### config.mk
export PLATFORM = asap7
export DESIGN_NAME = sram_port_arbiter
export DESIGN_NICKNAME = d
export VERILOG_FILES = /design/src/rtl/sram_port_arbiter.sv
export SDC_FILE = /design/constraint.sdc
export NUM_CORES = 1
export LEC_CHECK = 0
export BUFFER_PORTS_ARGS = -buffer_cell BUFx4_ASAP7_75t_R
export CAP_MARGIN = 20
export CORE_AREA = 2 2 15.7 15.9
export CORNER = BC
export CTS_CLUSTER_SIZE = 25
export DETAILED_ROUTE_END_ITERATION = 16
export DIE_AREA = 0 0 17.7 17.9
export HOLD_SLACK_MARGIN = 8.0
export PLACE_DENSITY_LB_ADDON = 0.08
export SLEW_MARGIN = 20
export SYNTH_ARGS = -nofsm -noshare
export SYNTH_HDL_FRONTEND = slang
export SYNTH_SLANG_ARGS = --single-unit
### constraint.sdc
# times in ps, capacitances in fF
create_clock -name clk -period 230 [get_ports clk]
set_input_delay 34.5 -clock clk [delete_from_list [all_inputs] [get_ports clk]]
set_output_delay 34.5 -clock clk [all_outputs]
set_load 5 [all_outputs]
### src/rtl/sram_port_arbiter.sv
// sram_port_arbiter: round-robin sharing of one SRAM port across NUM_REQ requesters,
// one outstanding transaction at a time with a per-transaction timeout.
module sram_port_arbiter #(
  parameter int NUM_REQ  = 3,
  parameter int WIDTH    = 32,
  parameter int ADDR_BIT = 15,
  parameter int TIMEOUT  = 64
) (
  input  logic                         clk,
  input  logic                         rst_b,
  input  logic [NUM_REQ-1:0]           m_req,
  input  logic [NUM_REQ-1:0]           m_r0w1,
  input  logic [NUM_REQ*ADDR_BIT-1:0]  m_addr,
  input  logic [NUM_REQ*WIDTH-1:0]     m_wdata,
  output logic [NUM_REQ-1:0]           m_ack,
  output logic [NUM_REQ-1:0]           m_err,
  output logic [WIDTH-1:0]             m_rdata,
  output logic                         s_req,
  output logic                         s_r0w1,
  output logic [ADDR_BIT-1:0]          s_addr,
  output logic [WIDTH-1:0]             s_wdata,
  input  logic                         s_ack,
  input  logic [WIDTH-1:0]             s_rdata,
  output logic [NUM_REQ-1:0]           grant,
  output logic                         busy,
  output logic [15:0]                  xfer_cnt
);
  localparam int IW = $clog2(NUM_REQ);
  localparam int TW = $clog2(TIMEOUT);
  typedef enum logic [1:0] {IDLE, WAIT, DONE} state_t;
  state_t        state;
  logic [IW-1:0] ptr, g, pick;
  logic [TW-1:0] timer;
  // descending scan so the last hit is the nearest requester at or after ptr
  always_comb begin
    pick = '0;
    for (int k = NUM_REQ - 1; k >= 0; k--) begin
      if (m_req[IW'((int'(ptr) + k) % NUM_REQ)]) pick = IW'((int'(ptr) + k) % NUM_REQ);
    end
  end
  always_ff @(posedge clk or negedge rst_b) begin
    if (!rst_b) begin
      state    <= IDLE;
      ptr      <= '0;
      g        <= '0;
      timer    <= '0;
      m_ack    <= '0;
      m_err    <= '0;
      m_rdata  <= '0;
      s_req    <= 1'b0;
      s_r0w1   <= 1'b0;
      s_addr   <= '0;
      s_wdata  <= '0;
      grant    <= '0;
      busy     <= 1'b0;
      xfer_cnt <= '0;
    end else begin
      case (state)
        IDLE: if (|m_req) begin
          g       <= pick;
          s_r0w1  <= m_r0w1[pick];
          s_addr  <= m_addr[pick*ADDR_BIT +: ADDR_BIT];
          s_wdata <= m_wdata[pick*WIDTH +: WIDTH];
          s_req   <= 1'b1;
          grant   <= NUM_REQ'(1) << pick;
          timer   <= '0;
          busy    <= 1'b1;
          state   <= WAIT;
        end
        WAIT: if (s_ack || timer == TW'(TIMEOUT - 1)) begin
          s_req    <= 1'b0;
          m_ack    <= grant;
          m_err    <= s_ack ? '0 : grant;
          m_rdata  <= s_ack ? s_rdata : '0;
          ptr      <= (g == IW'(NUM_REQ - 1)) ? '0 : g + 1'b1;
          xfer_cnt <= xfer_cnt + 16'd1;
          state    <= DONE;
        end else begin
          timer <= timer + 1'b1;
        end
        default: begin
          m_ack <= '0;
          m_err <= '0;
          grant <= '0;
          busy  <= 1'b0;
          state <= IDLE;
        end
      endcase
    end
  end
endmodule
==> flow_summary.json, run 1 <==
{
  "status": "completed",
  "syn_area_um2": 91.21,
  "synth_compound_area_share_pct": 6.762,
  "diodes": 0,
  "ys_warn_count": 1,
  "max_cap_violations": 0,
  "drt-initial-drc-count": 197,
  "areaGrowthSynthToFinish_pct": 54.17,
  "synth_common_cells": "AND3x1, DFFASRHQNx1, INVx1, NOR2x1, OR4x1",
  "setup_viol": 0,
  "synthArstFlopShare_pct": 100.0,
  "end_kind": "register",
  "yosys_register_bits": 119,
  "postSynthAreaPerCell_um2": 0.1376,
  "die_h_um": 17.90,
  "path_class": "register to register",
  "synth_comb_area_leader": "simple AND/OR/NAND/NOR gates",
  "relSlewSlack_pct": 70.72,
  "routed_wl_um": 2918,
  "io_pins": 289,
  "worst_slack_ps": 4.449,
  "start_util_pct": 49.65,
  "yosys.area.top_type": "DFFASRHQNx1",
  "via_count": 8609,
  "synth_flop_cell": "DFFASRHQNx1",
  "final_cells": 1288,
  "clk_pin_slew_ps": 12,
  "hold_slack_ps": 10.22,
  "drive_above_1_share_pct": 40.74,
  "synthCells": 663,
  "dp.cells": 1137,
  "tightestPinTransition_ps": 93.69,
  "synth_fa_ha_area_share_pct": 0,
  "skew_ps": 3.723,
  "slowest_delay_ps": 61,
  "ys_types": 28,
  "utilization_pct": 76.55,
  "row_count": 50,
  "synth.top_cell.area_share_pct": 49.46,
  "finalHoldViolCount": 0,
  "crit_path_start": "ptr[1]$_DFFE_PN0P_",
  "dieArea_um2": 316.8,
  "leakage_nw": 77.78,
  "synth_most_common_cell": "AND3x1",
  "viasPerCell": 6.684,
  "max-vdd-ir-drop_uv": 12020,
  "rsz0062_at_grt": "false",
  "worst_ep_required_time_ps": 287,
  "grt_max_degree": 42,
  "reg2reg_depth": 7,
  "drv_slew": 0,
  "period_share_pct": 98.07,
  "core_um2": 183.7,
  "first_global_vias": 7602,
  "dp_hpwl_um": 2074,
  "fin_total_pwr_mw": 5.044,
  "critPathCapture": "s_wdata[3]$_DFFE_PN0P_",
  "cts.path.max_buffers": 2,
  "die_w_um": 17.70,
  "ys_seq_area_share_pct": 49.46,
  "cts_buffers": 17,
  "min_path_type": "input port to register",
  "track_usage_pct": 10.81,
  "synth-xor-area-share_pct": 3.469,
  "tns_ps": 0,
  "ant_nets": 0,
  "clock_sinks": 119,
  "synthSimpleGateAreaFrac_pct": 29.88,
  "r2r_slack_ps": 4,
  "fin_crit_ps": 225.6,
  "crit_chain": "INVx2 > AO21x1 > AOI221x1 > BUFx6f > AND3x1 > OR4x1 > BUFx2",
  "crit_slowest_cell": "DFFASRHQNx1",
  "clock_latency_ps": 61,
  "drtPass1Iterations": 4,
  "cts_tree": "built",
  "rr_endpoint": "s_wdata[3]$_DFFE_PN0P_",
  "cp-start-kind": "register",
  "place_congestion": 0.5558,
  "arrival_ps": 282,
  "p_per_area_mw_per_mm2": 35870,
  "grt_pass1_wl_um": 4361,
  "path_max_fanout": 40,
  "synth_area_leaders": "DFFASRHQNx1, AND3x1, OR4x1, INVx1, NOR2x1",
  "htreeDepth": 4,
  "io_buffers": 288,
  "post_drt_wl_per_cell_um": 2.266,
  "placedInstanceArea_um2": 127.1,
  "r2r-start": "ptr[1]$_DFFE_PN0P_",
  "pre_cts_slack_ps": 13.53,
  "cts-root-buf": "BUFx4",
  "post-cts-setup-buffers": 0,
  "grt_remaining_overflow": 0,
  "drc": 0,
  "layout.nets": 1357,
  "stdcell_area_um2": 140.6,
  "max_freq_mhz": 4434
}
## placed cells by master (no fill, tap or decap), types with 2 or more instances in the layout
cell type    synthesis  routed
AND2x2               3       3
AND3x1             152     151
AO21x1              12      12
AO32x1              33      33
BUFx10               0      16
BUFx2               38     120
BUFx3               15      11
BUFx4                0     289
BUFx6f               2      11
DFFASRHQNx1        119     119
INVx1              114     114
INVx2                2       2
INVx3                0       5
INVx5                0       7
NAND2x1              7       7
NOR2x1              56      56
OAI21x1              6       6
OR3x1               12      12
OR4x1               56      56
OR5x1                7       7
TIEHIx1              1     119
XNOR2x1              8       8
XNOR2x2             11      11
## state kept, by name, summed over array words and instances, names as in the netlist, 2 cells and up
signal	flops
m_err	3
g	2
s_addr	15
m_ack	3
s_wdata	32
m_rdata	32
xfer_cnt	16
ptr	2
timer	6
grant	3
state	2
## routing by layer
| metal | wire (µm) | GRT usage [%] | part of all wire (%) | vias up |
|---|---|---|---|---|
| M1 | - | - | - | 3148 |
| M2 | 927 | 21.90 | 32 | 4452 |
| M3 | 1283 | 19.59 | 44 | 792 |
| M4 | 483 | 7.119 | 17 | 197 |
| M5 | 222 | 5.095 | 7.6 | 12 |
| M6 | 0 | 0 | 0 | 8 |
| M7 | 0 | 0 | 0 | - |
## worst min path at each step
stage | start | endpoint | slack (ps) | depth (start not counted)
3_5_place_dp | g[0]$_DFFE_PN0P_ | g[0]$_DFFE_PN0P_ | 40 | 1
4_1_cts | m_wdata[26] | s_wdata[26]$_DFFE_PN0P_ | 8 | 3
2_1_floorplan | rst_b | busy$_DFFE_PN0P_ | 18 | 0
5_1_grt | m_wdata[84] | s_wdata[20]$_DFFE_PN0P_ | 8 | 3
3_3_place_gp | g[0]$_DFFE_PN0P_ | g[0]$_DFFE_PN0P_ | 39 | 1
6_report | m_wdata[72] | s_wdata[8]$_DFFE_PN0P_ | 10 | 3
## area by class of cell
| type | count | area (µm²) |
|---|---|---|
| clock inverter | 13 | 1.166 |
| inverter | 116 | 5.103 |
| fill | 885 | 43.08 |
| multi-input combinational | 372 | 36.70 |
| sequential | 119 | 45.11 |
| clock buffer | 19 | 3.674 |
| tap | 100 | 2.916 |
| timing repair buffer | 430 | 40.75 |
| tie | 119 | 5.205 |
## worst max-delay path, delay by kind of cell, from the launching register on
family          cells  cell delay (ps)
compound gates      2               32
simple gates        2               52
buf+inv             3               49
flops               1               61
## report_power, final
part	total [mW]	internal, mW	switching [mW]
sequential	1.44	1.23	0.215
combinational	2.75	1.25	1.50
clock	0.853	0.480	0.373
total	5.04	2.96	2.09
## timing repair
| action | CTS | global route |
|---|---|---|
| setup endpoints to repair | 0 | 7 |
| endpoints found under the hold margin | 78 | 28 |
| gates resized for setup | 0 | 1 |
| hold buffers | 90 | 29 |
## cells by family (layout without fill, tap and decap cells)
logic type | after synthesis | count (layout)
other | 1 | 119
AOI/OAI and AO/OA | 55 | 55
xor gates and xnor gates | 19 | 19
and+or+nand+nor | 298 | 298
buffers and inverters | 171 | 578
DFF | 119 | 119
(Power assumes the default switching activity.)
==> inputs of run 2 (changes only) <==
- CORE_AREA: 2 2 15.7 15.9 -> 2 2 17.6 17.8
- DIE_AREA: 0 0 17.7 17.9 -> 0 0 19.6 19.8
==> run 2 against run 1 <==
Net effect: hold slack got worse by 0.11 ps; first-iteration DRC count fell by 6.6%; final cell count rose by 3.0%; critical path type unchanged; register-to-register slack improved by 4 ps; die area rose by 22%; sequential power barely moved.
==> flow_summary.json, run 2 (synthesis gave the netlist of run 1 again) <==
{
  "status": "completed",
  "layout.nets": 1382,
  "leakage_nw": 79.15,
  "die_h_um": 19.80,
  "worst_slack_ps": 8.457,
  "core_um2": 238.5,
  "path_class": "register to register",
  "drt-initial-drc-count": 184,
  "max-vdd-ir-drop_uv": 8945,
  "cts_resized": 0,
  "max_cap_violations": 0,
  "utilization_pct": 60.36,
  "crit_path_start": "ptr[0]$_DFFE_PN0P_",
  "p_per_area_mw_per_mm2": 35670,
  "track_usage_pct": 8.624,
  "htreeDepth": 4,
  "largest_registers": "m_rdata: 32 flops, s_wdata: 32 flops, xfer_cnt: 16 flops",
  "clock_sinks": 119,
  "regArea_um2": 45.11,
  "dp.cells": 1153,
  "min_path_type": "input port to register",
  "dp_hpwl_um": 2110,
  "fin_total_pwr_mw": 5.136,
  "arrival_ps": 278,
  "tightestPinTransition_ps": 126.9,
  "relSlewSlack_pct": 60.33,
  "routed_wl_um": 2887,
  "clk_pin_slew_ps": 12,
  "finalHoldViolCount": 0,
  "fin_crit_ps": 221.5,
  "placedInstanceArea_um2": 127.7,
  "areaGrowthSynthToFinish_pct": 57.85,
  "place_congestion": 0.5513,
  "final_common_cell": "BUFx4",
  "first_global_vias": 7689,
  "setup_viol": 0,
  "dieArea_um2": 388.1,
  "grt_remaining_overflow": 0,
  "end_kind": "register",
  "start_util_pct": 38.24,
  "hold_slack_ps": 10.11,
  "post_drt_wl_per_cell_um": 2.176,
  "tns_ps": 0,
  "max_freq_mhz": 4514,
  "via_count": 8431,
  "final_cells": 1327,
  "multi_input_area_um2": 36.70,
  "grt_pass1_wl_um": 4221,
  "skew_ps": 5.217,
  "path_max_fanout": 40,
  "pre_cts_slack_ps": 13.32,
  "fillers": 1311,
  "period_share_pct": 96.32,
  "cts.path.max_buffers": 2,
  "final_cell_mix": "BUFx4, AND3x1, BUFx2, DFFASRHQNx1, TIEHIx1",
  "diodes": 0,
  "cp-start-kind": "register",
  "clock_latency_ps": 62,
  "io_pins": 289,
  "viasPerCell": 6.353,
  "row_count": 57,
  "drtPass1Iterations": 4,
  "drv_slew": 0,
  "worst_ep_required_time_ps": 287,
  "ant_nets": 0,
  "drc": 0,
  "drive_above_1_share_pct": 41.96,
  "cts-root-buf": "BUFx4",
  "r2r-start": "ptr[0]$_DFFE_PN0P_",
  "min_from": "m_addr[43]",
  "stdcell_area_um2": 144.0,
  "cts_tree": "built",
  "die_w_um": 19.60,
  "io_buffers": 288,
  "rsz0062_at_grt": "false",
  "cts_buffers": 17,
  "grt_max_degree": 41
}
run 2: cell types whose count changed in the layout (fill, tap and decap cells not counted):
cell,before,now
BUFx4f,1,0
INVx3,5,3
CKINVDCx6p67,0,1
BUFx6f,11,12
BUFx2,120,142
INVx5,7,5
CKINVDCx5p33,0,3
BUFx8,0,1
BUFx3,11,13
run 2: path summary, 6_finish.rpt:
kind                       depth (start not counted)  slack, ps                      end
max                                                7          8  s_wdata[13]$_DFFE_PN0P_
min reg2reg                                        1         39     timer[5]$_DFFE_PN0P_
max in group asynchronous                          4        156  s_wdata[12]$_DFFE_PN0P_
min                                                3         10   s_addr[13]$_DFFE_PN0P_
min in group asynchronous                          4         15    s_addr[5]$_DFFE_PN0P_
max reg2reg                                        7          8  s_wdata[13]$_DFFE_PN0P_
run 2: routing by layer:
layer / global-route usage, % / vias up / wire length, µm
M1: - / 3194 / -
M2: 18.29 / 4404 / 1027
M3: 14.77 / 647 / 1201
M4: 5.089 / 186 / 394
M5: 4.908 / 0 / 264
M6: 0 / 0 / 0
M7: 0 / - / 0
run 2: final cells by class:
type / count / share of cell area (%)
inverter: 116 / 3.544
timing repair buffer: 455 / 29.61
multi-input combinational: 372 / 25.49
tie: 119 / 3.615
clock buffer: 19 / 2.623
clock inverter: 13 / 1.478
sequential: 119 / 31.33
tap: 114 / 2.309
run 2: worst max-delay path, cell delays in order, from the launching register on:
cell	delay, ps
DFFASRHQNx1	44
INVx1	19
OR3x1	23
AO32x1	26
BUFx6f	19
AND3x1	24
OR4x1	24
BUFx2	14
run 2: what timing repair did:
| item | CTS | global route |
|---|---|---|
| setup buffers | 0 | 0 |
| endpoints found under the hold margin | 100 | 28 |
| hold buffers | 103 | 39 |
run 2: where the power goes:
part | internal [mW] | switching (mW) | total, mW
registers | 1.23 | 0.216 | 1.44
logic | 1.30 | 1.49 | 2.80
clock network | 0.501 | 0.393 | 0.894
